## src/rtl/div_pkg.sv

```systemverilog
// Shared definitions for the sequential restoring divider: FSM encoding,
// counter sizing helper and the divide-by-zero quotient fill value.
package div_pkg;

  typedef enum logic [1:0] {
    ST_IDLE = 2'd0,
    ST_RUN  = 2'd1,
    ST_DONE = 2'd2
  } state_t;

  // Every quotient bit is 1 on a divide by zero, whatever the width.
  localparam logic DBZ_QBIT = 1'b1;

  // Bits needed to count 0..v-1; at least one bit so a counter always exists.
  function automatic int clog2(input int v);
    int r;
    r = 0;
    for (int i = 0; i < 32; i++) begin
      if ((1 << r) < v) r++;
    end
    if (r < 1) r = 1;
    return r;
  endfunction

endpackage

```

## src/rtl/div_step.sv

```systemverilog
// One restoring-division iteration: shift the next dividend bit into the
// partial remainder and subtract the divisor, keeping the result if non-negative.
module div_step #(
  parameter int w = 9
) (
  input  logic [w-1:0] r,
  input  logic         q_msb,
  input  logic [w-2:0] d,
  output logic [w-1:0] r_next,
  output logic         q_bit
);

  logic [w-1:0] r_shift;
  logic [w-1:0] diff;

  assign r_shift = {r[w-2:0], q_msb};
  // The extra top bit of the partial remainder acts as the borrow/sign bit.
  assign diff    = r_shift - {1'b0, d};
  assign q_bit   = ~diff[w-1];
  assign r_next  = q_bit ? diff : r_shift;

endmodule

```

## src/rtl/seq_divider.sv

```systemverilog
// Sequential unsigned restoring divider: one conditional-subtract step per
// clock, start/busy/done handshake, results held until the next completion.
module seq_divider
  import div_pkg::*;
#(
  parameter int n = 8
) (
  input  logic         clk,
  input  logic         rst_n,
  input  logic         start,
  input  logic [n-1:0] dividend,
  input  logic [n-1:0] divisor,
  output logic [n-1:0] quotient,
  output logic [n-1:0] remainder,
  output logic         busy,
  output logic         done,
  output logic         div_by_zero
);

  localparam int            CW    = clog2(n);
  localparam logic [CW-1:0] LAST  = CW'(n - 1);
  localparam logic [n-1:0]  DBZ_Q = {n{DBZ_QBIT}};

  state_t         state;
  logic [n-1:0]   q_reg;
  logic [n-1:0]   d_reg;
  logic [n:0]     r_reg;
  logic [CW-1:0]  count;

  logic [n:0]     r_next;
  logic           q_bit;
  logic [n-1:0]   q_next;

  div_step #(
    .w(n + 1)
  ) u_step (
    .r      (r_reg),
    .q_msb  (q_reg[n-1]),
    .d      (d_reg),
    .r_next (r_next),
    .q_bit  (q_bit)
  );

  assign q_next = {q_reg[n-2:0], q_bit};

  // NOTE: all state here is updated with non-blocking assignments so every
  // register samples the pre-edge values of the others, as real flops do.
  always_ff @(posedge clk or negedge rst_n) begin
    if (!rst_n) begin
      state       <= ST_IDLE;
      q_reg       <= '0;
      d_reg       <= '0;
      r_reg       <= '0;
      count       <= '0;
      quotient    <= '0;
      remainder   <= '0;
      busy        <= 1'b0;
      done        <= 1'b0;
      div_by_zero <= 1'b0;
    end else begin
      case (state)
        ST_IDLE: begin
          done <= 1'b0;
          if (start) begin
            q_reg <= dividend;
            d_reg <= divisor;
            r_reg <= '0;
            count <= '0;
            busy  <= 1'b1;
            if (divisor == '0) begin
              // Nothing to iterate: publish the fixed divide-by-zero result now.
              quotient    <= DBZ_Q;
              remainder   <= dividend;
              div_by_zero <= 1'b1;
              done        <= 1'b1;
              state       <= ST_DONE;
            end else begin
              state <= ST_RUN;
            end
          end
        end

        ST_RUN: begin
          q_reg <= q_next;
          r_reg <= r_next;
          count <= count + CW'(1);
          if (count == LAST) begin
            quotient    <= q_next;
            remainder   <= r_next[n-1:0];
            div_by_zero <= 1'b0;
            done        <= 1'b1;
            state       <= ST_DONE;
          end
        end

        ST_DONE: begin
          done  <= 1'b0;
          busy  <= 1'b0;
          state <= ST_IDLE;
        end

        default: begin
          done  <= 1'b0;
          busy  <= 1'b0;
          state <= ST_IDLE;
        end
      endcase
    end
  end

endmodule
```

## config.mk

```make
export PLATFORM = ihp-sg13g2
export DESIGN_NAME = seq_divider
export DESIGN_NICKNAME = d
export VERILOG_FILES = /design/src/rtl/div_pkg.sv /design/src/rtl/div_step.sv /design/src/rtl/seq_divider.sv
export SDC_FILE = /design/constraint.sdc
export NUM_CORES = 1
export LEC_CHECK = 0
export BUFFER_PORTS_ARGS = -buffer_cell sg13g2_buf_2
export CAP_MARGIN = 20
export CORE_MARGIN = 20
export CORE_UTILIZATION = 35
export CTS_BUF_LIST = sg13g2_buf_8 sg13g2_buf_16
export DETAILED_ROUTE_END_ITERATION = 16
export REMOVE_ABC_BUFFERS = 1
export SETUP_SLACK_MARGIN = 0.3
export SLEW_MARGIN = 15
export SYNTH_ARGS = -nofsm -noshare
export SYNTH_HDL_FRONTEND = slang
export SYNTH_SLANG_ARGS = --single-unit
```

## constraint.sdc

```tcl
create_clock -name clk -period 2.9 [get_ports clk]
set_clock_uncertainty 0.05 [all_clocks]
set_input_delay 0.29 -clock clk [delete_from_list [all_inputs] [get_ports clk]]
set_output_delay 0.29 -clock clk [all_outputs]
set_load 0.05 [all_outputs]
```

==> run summary, run 1 <==
sink of the worst hold path: d_reg[1]
CP Launch Type: flip-flop
HP Class: primary input to flip-flop
Ports: 38
Num CTS Buffers: 9
DRC: 0
top sig layer: Metal4
Metal2 wire length: 5330 um
fillcell total: 987
PwrDens: 581 nW/um^2
HPWL after DPL: 8260 um
Seq/Total Area, Yosys: 43.9%
area grow syn2layout: 10.1%
Crit Path Max Fanout: 8
postcts setup bufs: 0
Synth area leaders: dfrbpq_1, o21ai_1, nand3_1, mux2_1, nor3_1
Clock Root Buffer: buf_8
reg2reg setup slack: 1.07 ns
# setup viols final: 0
Clock Path Buffers: 2
grt ovf: 0
htree depth: 3
worst slew pin tran: 0.484 ns
most common cell after layout, fill and taps aside: o21ai_1
WL final: 10700 um
Crit path max-delay family: simple AND/OR/NAND/NOR gates
Clk Latency, worst-skew pair: 0.17 ns
CP Data Required Time: 2.89 ns
initial antenna violation count: 0
pre-CTS setup slack: 0.984 ns
number of synthesis warnings: 1
buffers and inverters on the worst path: 0
Slew HR: 80.7%
Min-Delay Path Depth: 3
PortBufs: 37
1st-iter DRT viols: 185
Hold Path Origin: divisor[1]
Tot GR Track Use: 5.63%
Synth area leader: dfrbpq_1
distinct cell type count after synthesis: 36
CTS Sinks: 48
outcome: finished clean
worst r2r path cells: 7
cell area after synthesis: 5350 um^2
Metal3 WL: 5230 um
Max Fclk: 545 MHz
endpoint class of the critical path: flip-flop
vias in the first global route: 2748
Core ar.: 14900 um^2
# rows: 32
nets@finish: 432
drt first pass iters: 4
Starting Density: 35.9%
CP max stage cell: nand3_1
vias per cell: 6.48
Final WS setup: 1.07 ns
CP max stage delay: 0.37 ns
RSZ-0062 raised after global routing: no
Die Area: 26800 um^2
cell mode on critical path: nand3_1
Total Neg Setup Slack: 0 ns
pins over their slew limit: 0
critical path class: flip-flop to flip-flop
Leakage: 583 nW
peak supply drop: 0.0105 V
fin crit period: 1.83 ns
WL Metal4: 174 um
period utilisation layout: 63.2%
largest net degree at the start of global routing: 9
layout cell share with drive strength beyond 1: 14.4%
vias: 2664
global-route wire length before repair: 17200 um
die height: 164 um
Final Hold Fails: 0
max-fanout violation count: 0
DRT antenna net count: 0
R2R Path Start: q_reg[7]
syn_area_per_cell: 15.0 um^2
DIE WIDTH: 164 um
CP cell instances: nor2b_2 -> or2_1 -> a22oi_1 -> or3_1 -> nand3_1 -> nand4_1 -> nand3_1
Reg-to-Reg End: r_reg[4]
cts repair resizes: 0
Well Taps: 0
Cells after Synth: 357
Yosys top cell area share: 43.9%
gpl congestion: 0.486
Synth Flop Type: dfrbpq_1
CTS tree: built
Worst EP arrival: 1.82 ns
Reg clk slew, reported paths: 0.03 ns
most frequent cells in the layout: o21ai_1, dfrbpq_1, buf_2
routed len/inst: 26.1 um
max-cap violations: 0
hold_buf cts: 0
Yosys reg bits: 48
# diodes: 0
synthesized netlist by cell type (4+ instances only):
cell type	number
nor2_1	17
nand3b_1	4
a22oi_1	13
nand4_1	5
nor2b_1	5
inv_1	25
nand2_1	22
nor4_1	7
and2_1	9
dfrbpq_1	48
xnor2_1	6
nand3_1	25
nand2b_1	6
nor3_1	21
mux2_1	12
o21ai_1	61
a21o_1	4
buf_1	15
buf_2	6
a21oi_1	17
stage by stage:
step / area [um^2] / total power, mW / utilization [%] / std cells / hold slack [ns]
2_1_floorplan: 5100 / 2.58 / - / 332 / 0.220
3_3_place_gp: 5680 / 3.00 / 38.1 / 402 / 0.234
3_5_place_dp: 5680 / 3.03 / 38.1 / 402 / 0.241
4_1_cts: 5890 / 3.43 / 39.5 / 411 / 0.222
5_1_grt: 5890 / 3.64 / 39.5 / 411 / 0.225
6_report: 5890 / 3.42 / 39.5 / 411 / 0.233
power breakdown:
part	switching [mW]	total, mW	internal (mW)
sequential	0.164	1.49	1.33
clock	0.163	0.392	0.228
combinational	0.981	1.54	0.558
total	1.31	3.42	2.11
how the worst max path moves through the flow:
| stage | from | endpoint | slack, ns | cells past startpoint |
|---|---|---|---|---|
| 4_1_cts | q_reg[7] | r_reg[4] | 1.06 | 7 |
| 3_3_place_gp | divisor[2] | remainder[2] | 1.04 | 9 |
| 5_1_grt | q_reg[7] | r_reg[4] | 0.87 | 7 |
| 2_1_floorplan | divisor[2] | remainder[2] | 1.04 | 7 |
| 6_report | q_reg[7] | r_reg[4] | 1.07 | 7 |
| 3_5_place_dp | divisor[2] | remainder[2] | 0.98 | 9 |
metal layers:
metal	GRT usage [%]	vias up
Metal5	0	-
Metal4	0	0
Metal3	9.56	39
Metal2	13.4	1216
Metal1	-	1409
worst register-to-register path, stage delays in order (launching register included):
cell and delay (ns):
dfrbpq_1 0.26, nor2b_2 0.10, or2_1 0.13, a22oi_1 0.28
or3_1 0.28, nand3_1 0.37, nand4_1 0.13, nand3_1 0.11
layout make-up:
cell class                 count  area, um^2  area share [%]
clock buffer                   9         212            3.60
inverter                      26         143            2.43
multi-input combinational    258        2610            44.3
sequential                    48        2350            39.9
timing repair buffer          70         575            9.76
cells by family (layout without fill, tap and decap cells):
logic type                Yosys count  in the layout  share of synthesized area [%]
buffers and inverters              51            105                           7.32
and+or+nand+nor                   138            138                           24.3
muxes                              12             12                           4.07
xor gates and xnor gates            8              8                           2.17
DFF                                48             48                           43.9
AOI/OAI and AO/OA                 100            100                           18.2
No activity file was read; power rests on OpenSTA's default activity.
==> inputs of run 2 (changes only) <==
Clock period 2.9 ns to 1.8 ns, I/O delays scaled along.
==> run 2 against run 1 <==
  * Design area grew 5.8%
  * First-iteration DRC count decreased by 12%
  * Non-clock buffer count up 35
  * Global-route usage hardly changed
  * Sequential share of layout area is 2.0 points lower
  * Critical path type unchanged
==> run summary, run 2 (synthesis results as in run 1) <==
Tot GR Track Use: 5.63% (about the same)
DRT antenna net count: 0 (unchanged)
max-fanout violation count: 0 (unchanged)
PortBufs: 37 (unchanged)
RSZ-0062 raised after global routing: yes
htree depth: 3 (unchanged)
grt Metal2 use: 13.2% (-0.17 points)
largest net degree at the start of global routing: 9 (unchanged)
Metal2 wire length: 5450 um (+2.2%)
vias in the first global route: 2784 (+1.3%)
# rows: 32 (unchanged)
die height: 164 um (unchanged)
WL Metal4: 348 um (+100%)
dpl cell area: 5780 um^2 (+1.8%)
peak supply drop: 0.00855 V (-18%)
total power: 5.89 mW (+72%)
HP Class: primary input to flip-flop
CP Launch Type: flip-flop
CTS tree: built
Worst EP arrival: 1.48 ns (-0.34 ns)
CP Data Required Time: 1.81 ns (-1.08 ns)
busiest grt layer: Metal2
Final Hold Fails: 0 (unchanged)
period utilisation layout: 81.8% (+19 points)
# setup viols final: 0 (unchanged)
grt ovf: 0 (unchanged)
pre-CTS setup slack: 0.0183 ns (-0.966 ns)
DRC: 0 (unchanged)
global-route wire length before repair: 17000 um (-0.88%)
Ports: 38 (unchanged)
Max Fclk: 679 MHz (+24%)
worst slew pin tran: 0.398 ns (-0.0863 ns)
HPWL after DPL: 8770 um (+6.2%)
outcome: finished clean
Metal3 WL: 5370 um (+2.6%)
pins over their slew limit: 0 (unchanged)
nets@finish: 467 (+8.1%)
hold_buf cts: 0 (unchanged)
Reg area: 2360 um^2 (+0.46%)
vias per cell: 6.36 (-1.9%)
Total Neg Setup Slack: 0 ns (unchanged)
WL final: 11200 um (+4.0%)
Slew HR: 84.1% (+3.4 points)
endpoint class of the critical path: flip-flop
Clock Path Buffers: 2 (unchanged)
fillcell total: 950 (-3.7%)
area grow syn2layout: 16.4%
PwrDens: 946 nW/um^2 (+63%)
most common cell after layout, fill and taps aside: o21ai_1
Starting Density: 35.9% (unchanged)
1st-iter DRT viols: 163 (-12%)
most frequent cells in the layout: o21ai_1, buf_1, buf_2
initial antenna violation count: 0 (unchanged)
Core ar.: 14900 um^2 (unchanged)
Crit Path Max Fanout: 8 (unchanged)
Die Area: 26800 um^2 (unchanged)
# diodes: 0 (unchanged)
routed len/inst: 25.0 um (-4.2%)
area of the multi-input gates: 2660 um^2 (+1.8%)
Final WS setup: 0.327 ns (-0.739 ns)
gpl congestion: 0.484 (-0.35%)
post-route cell area: 6230 um^2 (+5.8%)
drt first pass iters: 4 (unchanged)
Well Taps: 0 (unchanged)
vias: 2836 (+6.5%)
layout cell share with drive strength beyond 1: 18.4% (+4.0 points)
Clock Root Buffer: buf_8
CTS Sinks: 48 (unchanged)
Num CTS Buffers: 9 (unchanged)
Metal3 Usage GRT: 9.70% (+0.15 points)
Leakage: 571 nW (-2.2%)
Global Route Metal4 Usage: 0% (unchanged)
fin crit period: 1.47 ns (-0.361 ns)
Clk Latency, worst-skew pair: 0.18 ns (about the same)
critical path class: flip-flop to flip-flop
max-cap violations: 0 (unchanged)
Reg clk slew, reported paths: 0.03 ns (about the same)
DIE WIDTH: 164 um (unchanged)
==> run 2: changes by cell type in the layout (fill, tap and decap cells not counted), moves of 2 or more <==
| cell | previous run | this run |
|---|---|---|
| buf_1 | 33 | 60 |
| buf_2 | 37 | 44 |
| dfrbpq_1 | 48 | 42 |
| dfrbpq_2 | 0 | 6 |
| a21oi_1 | 17 | 15 |
| a21oi_2 | 2 | 4 |
| nor4_1 | 7 | 5 |
| nor4_2 | 3 | 5 |
==> run 2: repair_timing <==
item / CTS / global route
pin swaps: 1 / 21
setup buffers: 1 / 20
gates cloned: 0 / 0
endpoints found under the setup margin: 15 / 21
resized for setup: 6 / 15
==> run 2: worst paths after layout <==
kind / from / end / slack, ns / cells after the start
min reg2reg: quotient[7] / quotient[7] / 0.25 / 2
max in group asynchronous: rst_n / r_reg[6] / 0.99 / 3
max reg2reg: r_reg[3] / remainder[2] / 0.33 / 8
min: divisor[1] / d_reg[1] / 0.13 / 3
max: r_reg[3] / remainder[2] / 0.33 / 8
min in group asynchronous: rst_n / quotient[2] / 0.20 / 1
==> run 2: routing by layer <==
| layer | vias up | part of all wire [%] |
|---|---|---|
| Metal4 | 0 | 3.1 |
| Metal2 | 1287 | 49 |
| Metal1 | 1479 | - |
| Metal3 | 70 | 48 |
| Metal5 | - | 0 |
==> run 2: through the flow <==
stage	std cells	hold WS [ns]	util, %
after floorplan	332	0.220	-
final	446	0.126	41.8
after CTS	426	0.109	40.4
after global routing	446	0.122	41.8
after global placement	416	0.235	38.8
after detailed placement	416	0.241	38.8
==> run 2: layout make-up <==
class                      count  share of cell area (%)
clock buffer                   9                    3.41
inverter                      26                    2.30
multi-input combinational    258                    42.6
sequential                    48                    37.9
timing repair buffer         105                    13.8
==> run 2: critical path, cell delays in order, from the launching register on <==
cell and delay (ns):
dfrbpq_2 0.23, nand2b_1 0.12, a21oi_1 0.11, nor2_1 0.15, a21o_2 0.20, nand2_2 0.14
buf_8 0.12, or3_1 0.14, and4_1 0.08
==> run 2: power by group <==
group	total, mW	internal (mW)	switching, mW
Sequential	2.40	2.15	0.251
Combinational	2.86	1.14	1.72
Clock	0.632	0.367	0.264
Total	5.89	3.66	2.24
